`src/rtl/pb_conditioner.sv`:
```
// Multi-channel pushbutton front end: synchronizer, debouncer and edge / auto-repeat
// pulse generator feeding the alarm-clock FSM key inputs.
module pb_conditioner #(
    parameter int   N_CH            = 4,
    parameter int   SYNC_STAGES     = 2,
    parameter int   DEBOUNCE_CYCLES = 4,
    parameter int   REPEAT_DELAY    = 16,
    parameter int   REPEAT_PERIOD   = 4,
    parameter logic IDLE_LVL        = 1'b1
) (
    input  logic            clk,
    input  logic            rst,
    input  logic [N_CH-1:0] sig,
    input  logic [1:0]      mode,
    output logic [N_CH-1:0] stable,
    output logic [N_CH-1:0] pulse,
    output logic [N_CH-1:0] held
);

    localparam int DB_W    = $clog2(DEBOUNCE_CYCLES + 1);
    localparam int RPT_MAX = (REPEAT_DELAY > REPEAT_PERIOD) ? REPEAT_DELAY : REPEAT_PERIOD;
    localparam int RPT_W   = (RPT_MAX > 1) ? $clog2(RPT_MAX) : 1;

    localparam logic [DB_W-1:0]  DB_LAST     = DB_W'(DEBOUNCE_CYCLES - 1);
    localparam logic [RPT_W-1:0] DELAY_LAST  = RPT_W'(REPEAT_DELAY - 1);
    localparam logic [RPT_W-1:0] PERIOD_LAST = RPT_W'(REPEAT_PERIOD - 1);

    typedef enum logic [1:0] {
        RPT_IDLE,
        RPT_DELAY,
        RPT_REPEAT
    } rpt_state_t;

    logic [SYNC_STAGES-1:0] sync_q    [N_CH];
    logic [DB_W-1:0]        db_cnt    [N_CH];
    logic [RPT_W-1:0]       rpt_cnt   [N_CH];
    rpt_state_t             rpt_state [N_CH];

    logic [N_CH-1:0] s_lvl;
    logic [N_CH-1:0] toggle;
    logic [N_CH-1:0] press_evt;
    logic [N_CH-1:0] rel_evt;
    logic [N_CH-1:0] edge_evt;
    logic [N_CH-1:0] rpt_fire;

    // Events that will take effect at the coming edge; release suppresses any repeat pulse.
    always_comb begin
        s_lvl     = '0;
        toggle    = '0;
        press_evt = '0;
        rel_evt   = '0;
        edge_evt  = '0;
        rpt_fire  = '0;
        for (int i = 0; i < N_CH; i++) begin
            s_lvl[i]     = sync_q[i][SYNC_STAGES-1];
            toggle[i]    = (s_lvl[i] != stable[i]) && (db_cnt[i] == DB_LAST);
            press_evt[i] = toggle[i] && (stable[i] == IDLE_LVL);
            rel_evt[i]   = toggle[i] && (stable[i] != IDLE_LVL);
            case (mode)
                2'b00:   edge_evt[i] = toggle[i] && !stable[i];
                2'b01:   edge_evt[i] = toggle[i] && stable[i];
                2'b10:   edge_evt[i] = toggle[i];
                default: edge_evt[i] = press_evt[i];
            endcase
            rpt_fire[i] = (mode == 2'b11) && !rel_evt[i] &&
                          (((rpt_state[i] == RPT_DELAY)  && (rpt_cnt[i] == DELAY_LAST)) ||
                           ((rpt_state[i] == RPT_REPEAT) && (rpt_cnt[i] == PERIOD_LAST)));
        end
    end

    always_ff @(posedge clk) begin
        if (rst) begin
            for (int i = 0; i < N_CH; i++) begin
                sync_q[i]    <= {SYNC_STAGES{IDLE_LVL}};
                db_cnt[i]    <= '0;
                rpt_cnt[i]   <= '0;
                rpt_state[i] <= RPT_IDLE;
            end
            stable <= {N_CH{IDLE_LVL}};
            pulse  <= '0;
            held   <= '0;
        end else begin
            pulse <= edge_evt | rpt_fire;
            for (int i = 0; i < N_CH; i++) begin
                sync_q[i] <= {sync_q[i][SYNC_STAGES-2:0], sig[i]};

                if (s_lvl[i] == stable[i]) begin
                    db_cnt[i] <= '0;
                end else if (toggle[i]) begin
                    stable[i] <= ~stable[i];
                    db_cnt[i] <= '0;
                end else begin
                    db_cnt[i] <= db_cnt[i] + 1'b1;
                end

                // Leaving auto-repeat mode or releasing the key abandons any repeat in flight.
                if ((mode != 2'b11) || rel_evt[i]) begin
                    rpt_state[i] <= RPT_IDLE;
                    rpt_cnt[i]   <= '0;
                    held[i]      <= 1'b0;
                end else begin
                    case (rpt_state[i])
                        RPT_IDLE: begin
                            held[i] <= 1'b0;
                            if (press_evt[i]) begin
                                rpt_state[i] <= RPT_DELAY;
                                rpt_cnt[i]   <= '0;
                            end
                        end
                        RPT_DELAY: begin
                            if (rpt_cnt[i] == DELAY_LAST) begin
                                rpt_state[i] <= RPT_REPEAT;
                                rpt_cnt[i]   <= '0;
                                held[i]      <= 1'b1;
                            end else begin
                                rpt_cnt[i] <= rpt_cnt[i] + 1'b1;
                            end
                        end
                        RPT_REPEAT: begin
                            held[i] <= 1'b1;
                            if (rpt_cnt[i] == PERIOD_LAST) begin
                                rpt_cnt[i] <= '0;
                            end else begin
                                rpt_cnt[i] <= rpt_cnt[i] + 1'b1;
                            end
                        end
                        default: begin
                            rpt_state[i] <= RPT_IDLE;
                            rpt_cnt[i]   <= '0;
                            held[i]      <= 1'b0;
                        end
                    endcase
                end
            end
        end
    end

endmodule

```
`config.mk`:
```
export PLATFORM = asap7
export DESIGN_NAME = pb_conditioner
export DESIGN_NICKNAME = d
export VERILOG_FILES = /design/src/rtl/pb_conditioner.sv
export SDC_FILE = /design/constraint.sdc
export NUM_CORES = 1
export LEC_CHECK = 0
export BUFFER_PORTS_ARGS = -buffer_cell BUFx2_ASAP7_75t_R
export CAP_MARGIN = 30
export CELL_PAD_IN_SITES_DETAIL_PLACEMENT = 1
export CELL_PAD_IN_SITES_GLOBAL_PLACEMENT = 1
export CORE_MARGIN = 1.2
export CORE_UTILIZATION = 50
export CORNER = TC
export CTS_CLUSTER_DIAMETER = 40
export DETAILED_ROUTE_END_ITERATION = 8
export PLACE_DENSITY_LB_ADDON = 0.1
export SYNTH_ARGS = -nofsm -noshare
export SYNTH_HDL_FRONTEND = slang
export SYNTH_SLANG_ARGS = --single-unit
```
`constraint.sdc`:
```
# times in ps, capacitances in fF
create_clock -name clk -period 370 [get_ports clk]
set_input_delay 37 -clock clk [delete_from_list [all_inputs] [get_ports clk]]
set_output_delay 37 -clock clk [all_outputs]
set_load 0.5 [all_outputs]
```
==> results.md, run 1 <==
* Tmin final at 251 ps
* Number of core rows at 32
* Detailed-route vias per instance at about 6.7
* Layout filler cell count at 555
* Post-cts resize count at 0
* Area Overhead vs Synth at 9.81%
* Clock Pin Slew Worst Setup and Hold Paths at ~50 ps
* WP data arrival at around 300 ps
* M2 Resource Use GR at between 10% and 20%
* Chip width at ~11 µm
* M3 Usage GRT at a little over an eighth
* Leakage at 0.0395 µW
* Slew headroom at between 70% and 80%
* Via count at ~2600
* Post-synth cell types at 34
* Root Buffer: BUFx2
* Grt M4 use at between 1.5 and 2%
* Cts bufs inserted at 5
* Proportion of layout cells with a drive suffix above 1 at about a third
* CTS H-Tree Depth at 2
* Status: finished clean
* Initial core utilization at 51.3%
* Buffers on Ports at 19
* Drt pass-1 iters at 3
* Hold Path Origin: sig[2]
* Avg Synthesized Cell Area at between 0.1 and 0.15 µm²
* Gpl congestion at roughly 0.57
* First-pass GRT wire length at between 1000 and 1500 µm
* DP HPWL at 484 µm
* P per Cell Area at approximately 6300 nW/µm²
* Actual slew at the worst max-slew pin at between 80 and 90 ps
* Syn Nets at 310
* R2R Path Start: rpt_state[0][1]
* Total die area at around 130 µm²
* Req. time, crit path at around 420 ps
* Top_reg_cell synth: DFFHQNx1
* Hold WS at around 10 ps
* Critical path class: reg2reg
* Antenna diodes at 0
* Max Root-Sink Buffers at 2
* Worst r2r dst: rpt_cnt[0][3]
* Initial drt markers at 73
* Cells after Synth at ~300
* CTS Sinks at 56
* Max-capacitance violation count at 0
* Hold path depth at 3
* VDD IR max at around 0.0021 V
* Final Max Slew Viols at 0
* Asr flop ratio synth at 0%
* Most frequent cells in the layout: 56 x DFFHQNx1, 43 x INVx1, 30 x BUFx2
* Share of the yosys chip area belonging to registers at a little over two fifths
* Final Cycle Share at 67.9%
* Synthesized cell area at ~39 µm²
* Setup-failing EPs final at 0
* ANT nets after route at 0
* Die height at 11.2 µm
* Number of global-route vias before repair at 2575
* Post-synthesis register bit count at 56
* WL/cell at between 1.5 and 2 µm
* GRT overflow at 0
* Worst Hold End: sync_q[2][0]
* Power Total at approximately 270 µW
* Busiest grt layer: M2
* Critical path startpoint category: flip-flop
* Total track usage at 6.53%
* CORE AREA at roughly 76 µm²
* CTS tree: done
* Final Hold Vio Count at 0
* Final wirelength at roughly 640 µm
* CP Max Fanout at 7
* R2r setup slk at 119 ps
* HP Class: in2reg
* CP endpoint kind: flip-flop
* Reg2Reg Depth at 5
* Setup TNS at 0 ps
* # DRC at 0
* Fin Clk Skew at about 7.1 ps
* Fmax at ~4.0 GHz
* RSZ-0062 raised after global routing: no
* Io pins at 20
* Most common cell after layout, fill and taps aside: DFFHQNx1
* Clock latency on the worst-skew pair at just under 60 ps
* Largest net degree at the start of global routing at 16
* Final nets at 336
* Synth warn at 1
==> cell families after synthesis <==
family	Yosys count	share of synthesized area (%)
compound gates	67	18.7
xor+xnor	8	3.31
buf+inv	50	6.43
flops	56	42.1
simple gates	121	29.5
==> per-layer routing <==
| layer | share of wire [%] | routed length [µm] | vias to the layer above |
|---|---|---|---|
| M5 | 2.5 | 16 | 0 |
| M7 | 0 | 0 | - |
| M3 | 48 | 308 | 86 |
| M6 | 0 | 0 | 0 |
| M1 | - | - | 1099 |
| M4 | 5.3 | 34 | 13 |
| M2 | 44 | 278 | 1425 |
==> synthesized netlist by cell type, types with 3 or more instances <==
master | count | area (µm²)
DFFHQNx1 | 56 | 16.3
INVx1 | 43 | 1.88
NAND2x1 | 24 | 2.10
AND2x2 | 23 | 2.01
AO21x1 | 19 | 1.66
OA21x2 | 16 | 1.63
AND3x1 | 15 | 1.31
OA211x2 | 13 | 1.52
OR2x2 | 13 | 1.14
OR3x1 | 11 | 0.962
AO32x1 | 8 | 0.933
OR4x1 | 8 | 0.816
NOR2x1 | 7 | 0.612
AND5x1 | 6 | 0.700
XOR2x2 | 6 | 0.962
OR5x1 | 5 | 0.583
NOR3x1 | 4 | 0.642
AND4x1 | 3 | 0.306
BUFx2 | 3 | 0.219
OAI21x1 | 3 | 0.350
==> power breakdown <==
group | leakage, µW | switching [µW] | internal [µW]
clock network | 0.000614 | 53.2 | 24.0
registers | 0.0122 | 1.66 | 178
logic | 0.0266 | 5.85 | 6.09
total | 0.0395 | 60.8 | 209
==> per-stage QoR <==
stage	worst slack [ps]	cells	utilization, %	area [µm²]
6_report	119	393	56.4	42.6
5_1_grt	113	393	56.4	42.6
4_1_cts	120	393	56.4	42.6
3_5_place_dp	119	381	55.2	41.7
3_3_place_gp	124	381	55.2	41.7
2_1_floorplan	132	302	-	38.8
==> worst max-delay path, cell delays in order (launching register included) <==
cell      delay (ps)
DFFHQNx1          75
INVx1             39
OA211x2           35
OA211x2           34
AND5x1            43
AO21x2            18
==> area by class of cell <==
type / instances / area [µm²] / share of cell area, %
flip-flops and latches: 56 / 16.3 / 38.3
multi-input cells: 196 / 20.0 / 46.9
clock buffers: 8 / 0.627 / 1.47
well taps: 64 / 1.87 / 4.38
repair buffers: 23 / 1.68 / 3.94
inverters: 46 / 2.13 / 5.00
==> registers in the layout, indices dropped and copies added, names as in the netlist <==
register   count
pulse          4
sync_q         8
db_cnt        12
stable         4
held           4
rpt_cnt       16
rpt_state      8
==> how the worst max path moves through the flow <==
stage / slack [ps] / from / endpoint / cells past startpoint
floorplan: 132 / rpt_state[0][1] / rpt_cnt[0][3] / 5
global placement: 124 / rst / rpt_cnt[0][3] / 5
detailed placement: 119 / rst / rpt_cnt[0][3] / 5
CTS: 120 / rpt_state[0][1] / rpt_cnt[0][3] / 5
global route: 113 / rpt_state[0][1] / rpt_cnt[0][3] / 5
finish: 119 / rpt_state[0][1] / rpt_cnt[0][3] / 5
==> what timing repair did <==
| item | 4_1_cts | 5_1_grt |
|---|---|---|
| hold endpoints to repair | 4 | 0 |
| setup buffers | 0 | 0 |
| hold buffers | 4 | 0 |
Note: power is estimated with default switching activity, not from simulation.
==> run 2: changes to the inputs <==
Settings changed: CORE_UTILIZATION 50 to 43.
Clock period 370 ps to 210 ps, I/O delays scaled along.
==> results.md, run 2 (synthesis gave the netlist of run 1 again) <==
* Gpl congestion at 0.520 (-9.1%)
* Io pins at 20 (unchanged)
* Max-capacitance violation count at 0 (unchanged)
* Layout filler cell count at 676 (+22%)
* ANT nets after route at 0 (unchanged)
* P per Cell Area at 9640 nW/µm² (+52%)
* Reg2Reg Depth at 5 (unchanged)
* Total track usage at 6.68% (+0.15 points)
* Most frequent cells in the layout: 81 x BUFx3, 56 x DFFHQNx1, 38 x INVx1
* # DRC at 0 (unchanged)
* Final Cycle Share at 108% (+40 points)
* Tmin final at 226 ps (-25.1 ps)
* Number of core rows at 34 (+6.3%)
* Final Util at 58.4% (+2.0 points)
* Fmax at 4.42 GHz (+11%)
* CP Max Fanout at 6 (-1)
* Chip width at 11.9 µm (+6.2%)
* Fin Clk Skew at 6.18 ps (-0.948 ps)
* Final Hold Vio Count at 0 (unchanged)
* Critical path class: reg2reg
* Proportion of layout cells with a drive suffix above 1 at 49.5% (+15 points)
* Largest net degree at the start of global routing at 17 (+1)
* Max Root-Sink Buffers at 2 (unchanged)
* CTS tree: done
* Top reg by flops: rpt_cnt
* Initial core utilization at 44.7% (-6.6 points)
* Setup TNS at -101 ps (-101 ps)
* Req. time, crit path at 276 ps (-145 ps)
* Biggest regs: rpt_cnt: 16 flops, db_cnt: 12 flops
* Design Area, Final at 50.7 µm² (+19%)
* Power Total at 488 µW (+81%)
* WL/cell at 1.55 µm (-4.4%)
* Cts bufs inserted at 5 (unchanged)
* Area Overhead vs Synth at 30.6%
* Failing checks: negative setup slack
* CORE AREA at 86.8 µm² (+15%)
* Die height at 11.9 µm (+6.2%)
* Clock Pin Slew Worst Setup and Hold Paths at 50 ps (about the same)
* Setup-failing EPs final at 14 (+14)
* Drt pass-1 iters at 2 (-1)
* Status: finished, violations left
* Final worst slack at -16.1 ps (-135 ps)
* Via count at 2971 (+13%)
* First-pass GRT wire length at 1270 µm (+16%)
* GRT overflow at 0 (unchanged)
* Root Buffer: BUFx2
* Largest register FFs at 16 (unchanged)
* Antenna diodes at 0 (unchanged)
* Final nets at 423 (+26%)
* Worst Hold End: stable[3]
* Buffers on Ports at 19 (unchanged)
* Most common cell after layout, fill and taps aside: BUFx3
* Detailed-route vias per instance at 6.14 (-8.0%)
* Hold Path Origin: rst
* HP Class: in2reg
* VDD IR max at 0.00407 V (+91%)
* Critical path startpoint category: flip-flop
* DP HPWL at 562 µm (+16%)
* RSZ-0062 raised after global routing: yes
* Final wirelength at 750 µm (+18%)
* Clock latency on the worst-skew pair at 59 ps (about the same)
* Worst r2r dst: rpt_cnt[0][3]
* R2r setup slk at -16 ps (-135 ps)
* CTS H-Tree Depth at 2 (unchanged)
* Hold path depth at 3 (unchanged)
* CTS Sinks at 56 (unchanged)
* Area after DPL at 47.5 µm² (+14%)
* R2R Path Start: stable[0]
* WP data arrival at 292 ps (-10 ps)
* Leakage at 0.0568 µW (+44%)
* CP endpoint kind: flip-flop
* Number of global-route vias before repair at 2946 (+14%)
* Total die area at 142 µm² (+13%)
* Slew headroom at 81.2% (+6.3 points)
* Pre-CTS setup slack at -17.8 ps (-137 ps)
* Actual slew at the worst max-slew pin at 60.1 ps (-20.3 ps)
* Initial drt markers at 40 (-45%)
* Final Max Slew Viols at 0 (unchanged)
run 2: changes by cell type in the layout (fill, tap and decap cells not counted), moves of 2 or more:
cell / change
BUFx2: +2
BUFx3: +81
BUFx6f: +2
INVx1: -5
INVx2: +4
INVx3: +2
run 2: power breakdown:
group / switching (µW) / total (µW) / internal, µW
combinational: 13.0 / 30.0 / 16.9
clock: 98.1 / 142 / 43.9
sequential: 1.99 / 316 / 314
run 2: worst max-delay path by stage:
| stage | slack (ps) | endpoint | from | cells past startpoint |
|---|---|---|---|---|
| 2_1_floorplan | -17 | rpt_cnt[0][3] | rpt_cnt[0][2] | 5 |
| 3_3_place_gp | -17 | rpt_cnt[0][3] | db_cnt[0][2] | 5 |
| 3_5_place_dp | -18 | rpt_cnt[0][3] | db_cnt[0][2] | 5 |
| 4_1_cts | -17 | rpt_cnt[0][3] | db_cnt[0][2] | 5 |
| 5_1_grt | -21 | pulse[2] | rpt_cnt[2][1] | 5 |
| 6_report | -16 | rpt_cnt[0][3] | stable[0] | 5 |
run 2: what timing repair did:
item,in CTS,in global routing
setup endpoints to repair,16,24
setup buffers,9,11
pin swaps,17,16
hold buffers,8,0
endpoints found under the hold margin,4,0
resized for setup,1,7
cloned,0,0
run 2: critical path, stage by stage (launching register included):
cell and delay (ps):
DFFHQNx1 73, INVx4 10, OR5x1 52, OA211x2 49
AND5x1 25, AO21x2 24
run 2: metal layers:
| metal | GRT usage [%] | up-vias | wire length, µm |
|---|---|---|---|
| M1 | - | 1273 | - |
| M2 | 14.8 | 1608 | 321 |
| M3 | 14.3 | 77 | 378 |
| M4 | 1.93 | 13 | 38 |
| M5 | 1.19 | 0 | 11 |
| M6 | 0 | 0 | 0 |
| M7 | 0 | - | 0 |
run 2: per-stage QoR:
| step | hold WS [ps] | std cells |
|---|---|---|
| 6_report | 7.77 | 484 |
| 3_3_place_gp | 45.7 | 449 |
| 3_5_place_dp | 46.4 | 449 |
| 4_1_cts | 5.96 | 474 |
| 5_1_grt | 6.57 | 484 |
| 2_1_floorplan | 31.1 | 302 |
run 2: layout make-up:
class / count / area [µm²] / area share [%]
Multi-Input combinational cell: 196 / 20.1 / 39.7
Sequential cell: 56 / 16.3 / 32.2
Timing Repair Buffer: 110 / 9.35 / 18.5
Inverter: 46 / 2.22 / 4.38
Tap cell: 68 / 1.98 / 3.91
Clock buffer: 7 / 0.598 / 1.18
Clock inverter: 1 / 0.0729 / 0.144
==> run 3: changes to the inputs <==
Settings changed: CORE_MARGIN 1.2 to 2.
==> results.md, run 3 (synthesis gave the netlist of run 1 again) <==
* Status: finished, violations left
* Failing checks: negative setup slack
* Fmax at 4.36 GHz (-1.5%)
* Final Max Slew Viols at 0 (unchanged)
* Req. time, crit path at 276 ps (about the same)
* R2r setup slk at -19 ps (-3 ps)
* Biggest regs: rpt_cnt: 16 flops, db_cnt: 12 flops
* Final Util at 58.3% (-0.12 points)
* WL/cell at 1.56 µm (+0.56%)
* Most frequent cells in the layout: 77 x BUFx3, 56 x DFFHQNx1, 39 x INVx1
* Max incr delay on CP at 79 ps (+7 ps)
* CTS Sinks at 56 (unchanged)
* Placed Cells at 453 (+0.89%)
* WP data arrival at 296 ps (+3 ps)
* Total die area at 182 µm² (+29%)
* Drt pass-1 iters at 3 (+1)
* Worst path bufs/invs at 1 (unchanged)
* Pre-CTS setup slack at -22.2 ps (-4.38 ps)
* CORE AREA at 86.3 µm² (-0.57%)
* Hold Path Origin: rst
* Final Cycle Share at 109% (+1.6 points)
* Final wirelength at 748 µm (-0.27%)
* RSZ-0062 raised after global routing: yes
* Worst r2r dst: rpt_cnt[0][3]
* Initial core utilization at 45.0% (+0.26 points)
* Number of core rows at 34 (unchanged)
* Final Hold Vio Count at 0 (unchanged)
* CP endpoint kind: flip-flop
* Total track usage at 5.21% (-1.5 points)
* Critical Path, Cell by Cell: INVx4 -> OR5x1 -> OA211x2 -> AND5x1 -> AO21x2
* Actual slew at the worst max-slew pin at 66.5 ps (+6.38 ps)
* Worst Hold End: stable[3]
* P per Cell Area at 9640 nW/µm² (about the same)
* Count of non-filler cells in the finished layout at 480 (-0.83%)
* Slew headroom at 79.2% (-2.0 points)
* Setup-failing EPs final at 12 (-2)
* Largest net degree at the start of global routing at 16 (-1)
* Hold WS at 7.49 ps (-0.275 ps)
* Largest register FFs at 16 (unchanged)
* Critical path class: reg2reg
* Detailed-route vias per instance at 6.16 (+0.39%)
* DP HPWL at 579 µm (+3.1%)
* Cts bufs inserted at 5 (unchanged)
* Proportion of layout cells with a drive suffix above 1 at 48.8% (-0.73 points)
* Number of global-route vias before repair at 2974 (+0.95%)
* Critical path's top delay family: flip-flops
* Clock Pin Slew Worst Setup and Hold Paths at 48 ps (-2 ps)
* CTS H-Tree Depth at 2 (unchanged)
* First-pass GRT wire length at 1280 µm (+0.71%)
* Layout filler cell count at 647 (-4.3%)
* GRT overflow at 0 (unchanged)
* R2R Path Start: stable[0]
* Die height at 13.5 µm (+13%)
* Leakage at 0.0561 µW (-1.2%)
* Chip width at 13.5 µm (+13%)
* Hold path depth at 3 (unchanged)
* ANT nets after route at 0 (unchanged)
* Gpl congestion at 0.533 (+2.5%)
* Tmin final at 229 ps (+3.40 ps)
* Fin Clk Skew at 5.49 ps (-0.688 ps)
* Via count at 2958 (-0.44%)
* Io pins at 20 (unchanged)
* Clock latency on the worst-skew pair at 59 ps (about the same)
* CTS tree: done
* Final worst slack at -19.5 ps (-3.40 ps)
* Root Buffer: BUFx2
* Max Root-Sink Buffers at 2 (unchanged)
* VDD IR max at 0.00307 V (-25%)
* HP Class: in2reg
* Final nets at 419 (-0.95%)
* Initial drt markers at 56 (+40%)
* Area Overhead vs Synth at 29.5%
* Antenna diodes at 0 (unchanged)
* Slowest-stage cell, CP: DFFHQNx1
* CP Max Fanout at 6 (unchanged)
* Top reg by flops: rpt_cnt
* # DRC at 0 (unchanged)
* Max-capacitance violation count at 0 (unchanged)
* Reg2Reg Depth at 5 (unchanged)
* Buffers on Ports at 19 (unchanged)
* Critical path startpoint category: flip-flop
* Setup TNS at -90.6 ps (+10.2 ps)
* Most common cell after layout, fill and taps aside: BUFx3
-- run 3: worst max path at each step --
stage / to / depth (start not counted) / startpoint / slack, ps
after CTS: rpt_cnt[0][3] / 5 / db_cnt[0][2] / -18
final: rpt_cnt[0][3] / 5 / stable[0] / -19
after global placement: rpt_cnt[0][3] / 5 / db_cnt[0][2] / -20
after floorplan: rpt_cnt[0][3] / 5 / rpt_cnt[0][2] / -17
after global routing: rpt_cnt[0][3] / 5 / stable[0] / -24
after detailed placement: rpt_cnt[0][3] / 5 / db_cnt[0][2] / -22
-- run 3: worst min-delay path: cells and delay by family --
kind            cells  cell delay [ps]
compound gates      1               22
buf+inv             2               43
-- run 3: routing by layer --
| layer | vias up | part of all wire, % | global-route usage [%] | wire [µm] |
|---|---|---|---|---|
| M3 | 88 | 50 | 10.8 | 371 |
| M7 | - | 0 | 0 | 0 |
| M6 | 0 | 0 | 0 | 0 |
| M4 | 15 | 6.1 | 1.77 | 46 |
| M1 | 1265 | - | - | - |
| M2 | 1590 | 42 | 11.4 | 314 |
| M5 | 0 | 2.1 | 1.19 | 16 |
-- run 3: final cells by class --
cell class	count	area (µm²)	area share (%)
Multi-Input combinational cell	196	20.1	39.9
Sequential cell	56	16.3	32.5
Timing Repair Buffer	106	9.07	18.0
Inverter	46	2.19	4.35
Tap cell	68	1.98	3.95
Clock buffer	8	0.627	1.25
-- run 3: per-stage QoR --
| step | cell area (µm²) | power (µW) |
|---|---|---|
| global route | 50.3 | 499 |
| global placement | 47.8 | 358 |
| floorplan | 38.8 | 347 |
| CTS | 49.6 | 488 |
| detailed placement | 47.8 | 358 |
| finish | 50.3 | 484 |
-- run 3: timing repair --
action,CTS,global route
hold buffers,8,0
pin swaps,15,15
setup buffers,6,5
endpoints found under the setup margin,14,22
resized for setup,1,7
hold endpoints to repair,4,0
-- run 3: power breakdown --
part	internal, µW	leakage, µW	switching [µW]
clock	42.4	0.000614	95.5
sequential	314	0.0122	1.93
combinational	17.0	0.0433	13.0
total	374	0.0561	110
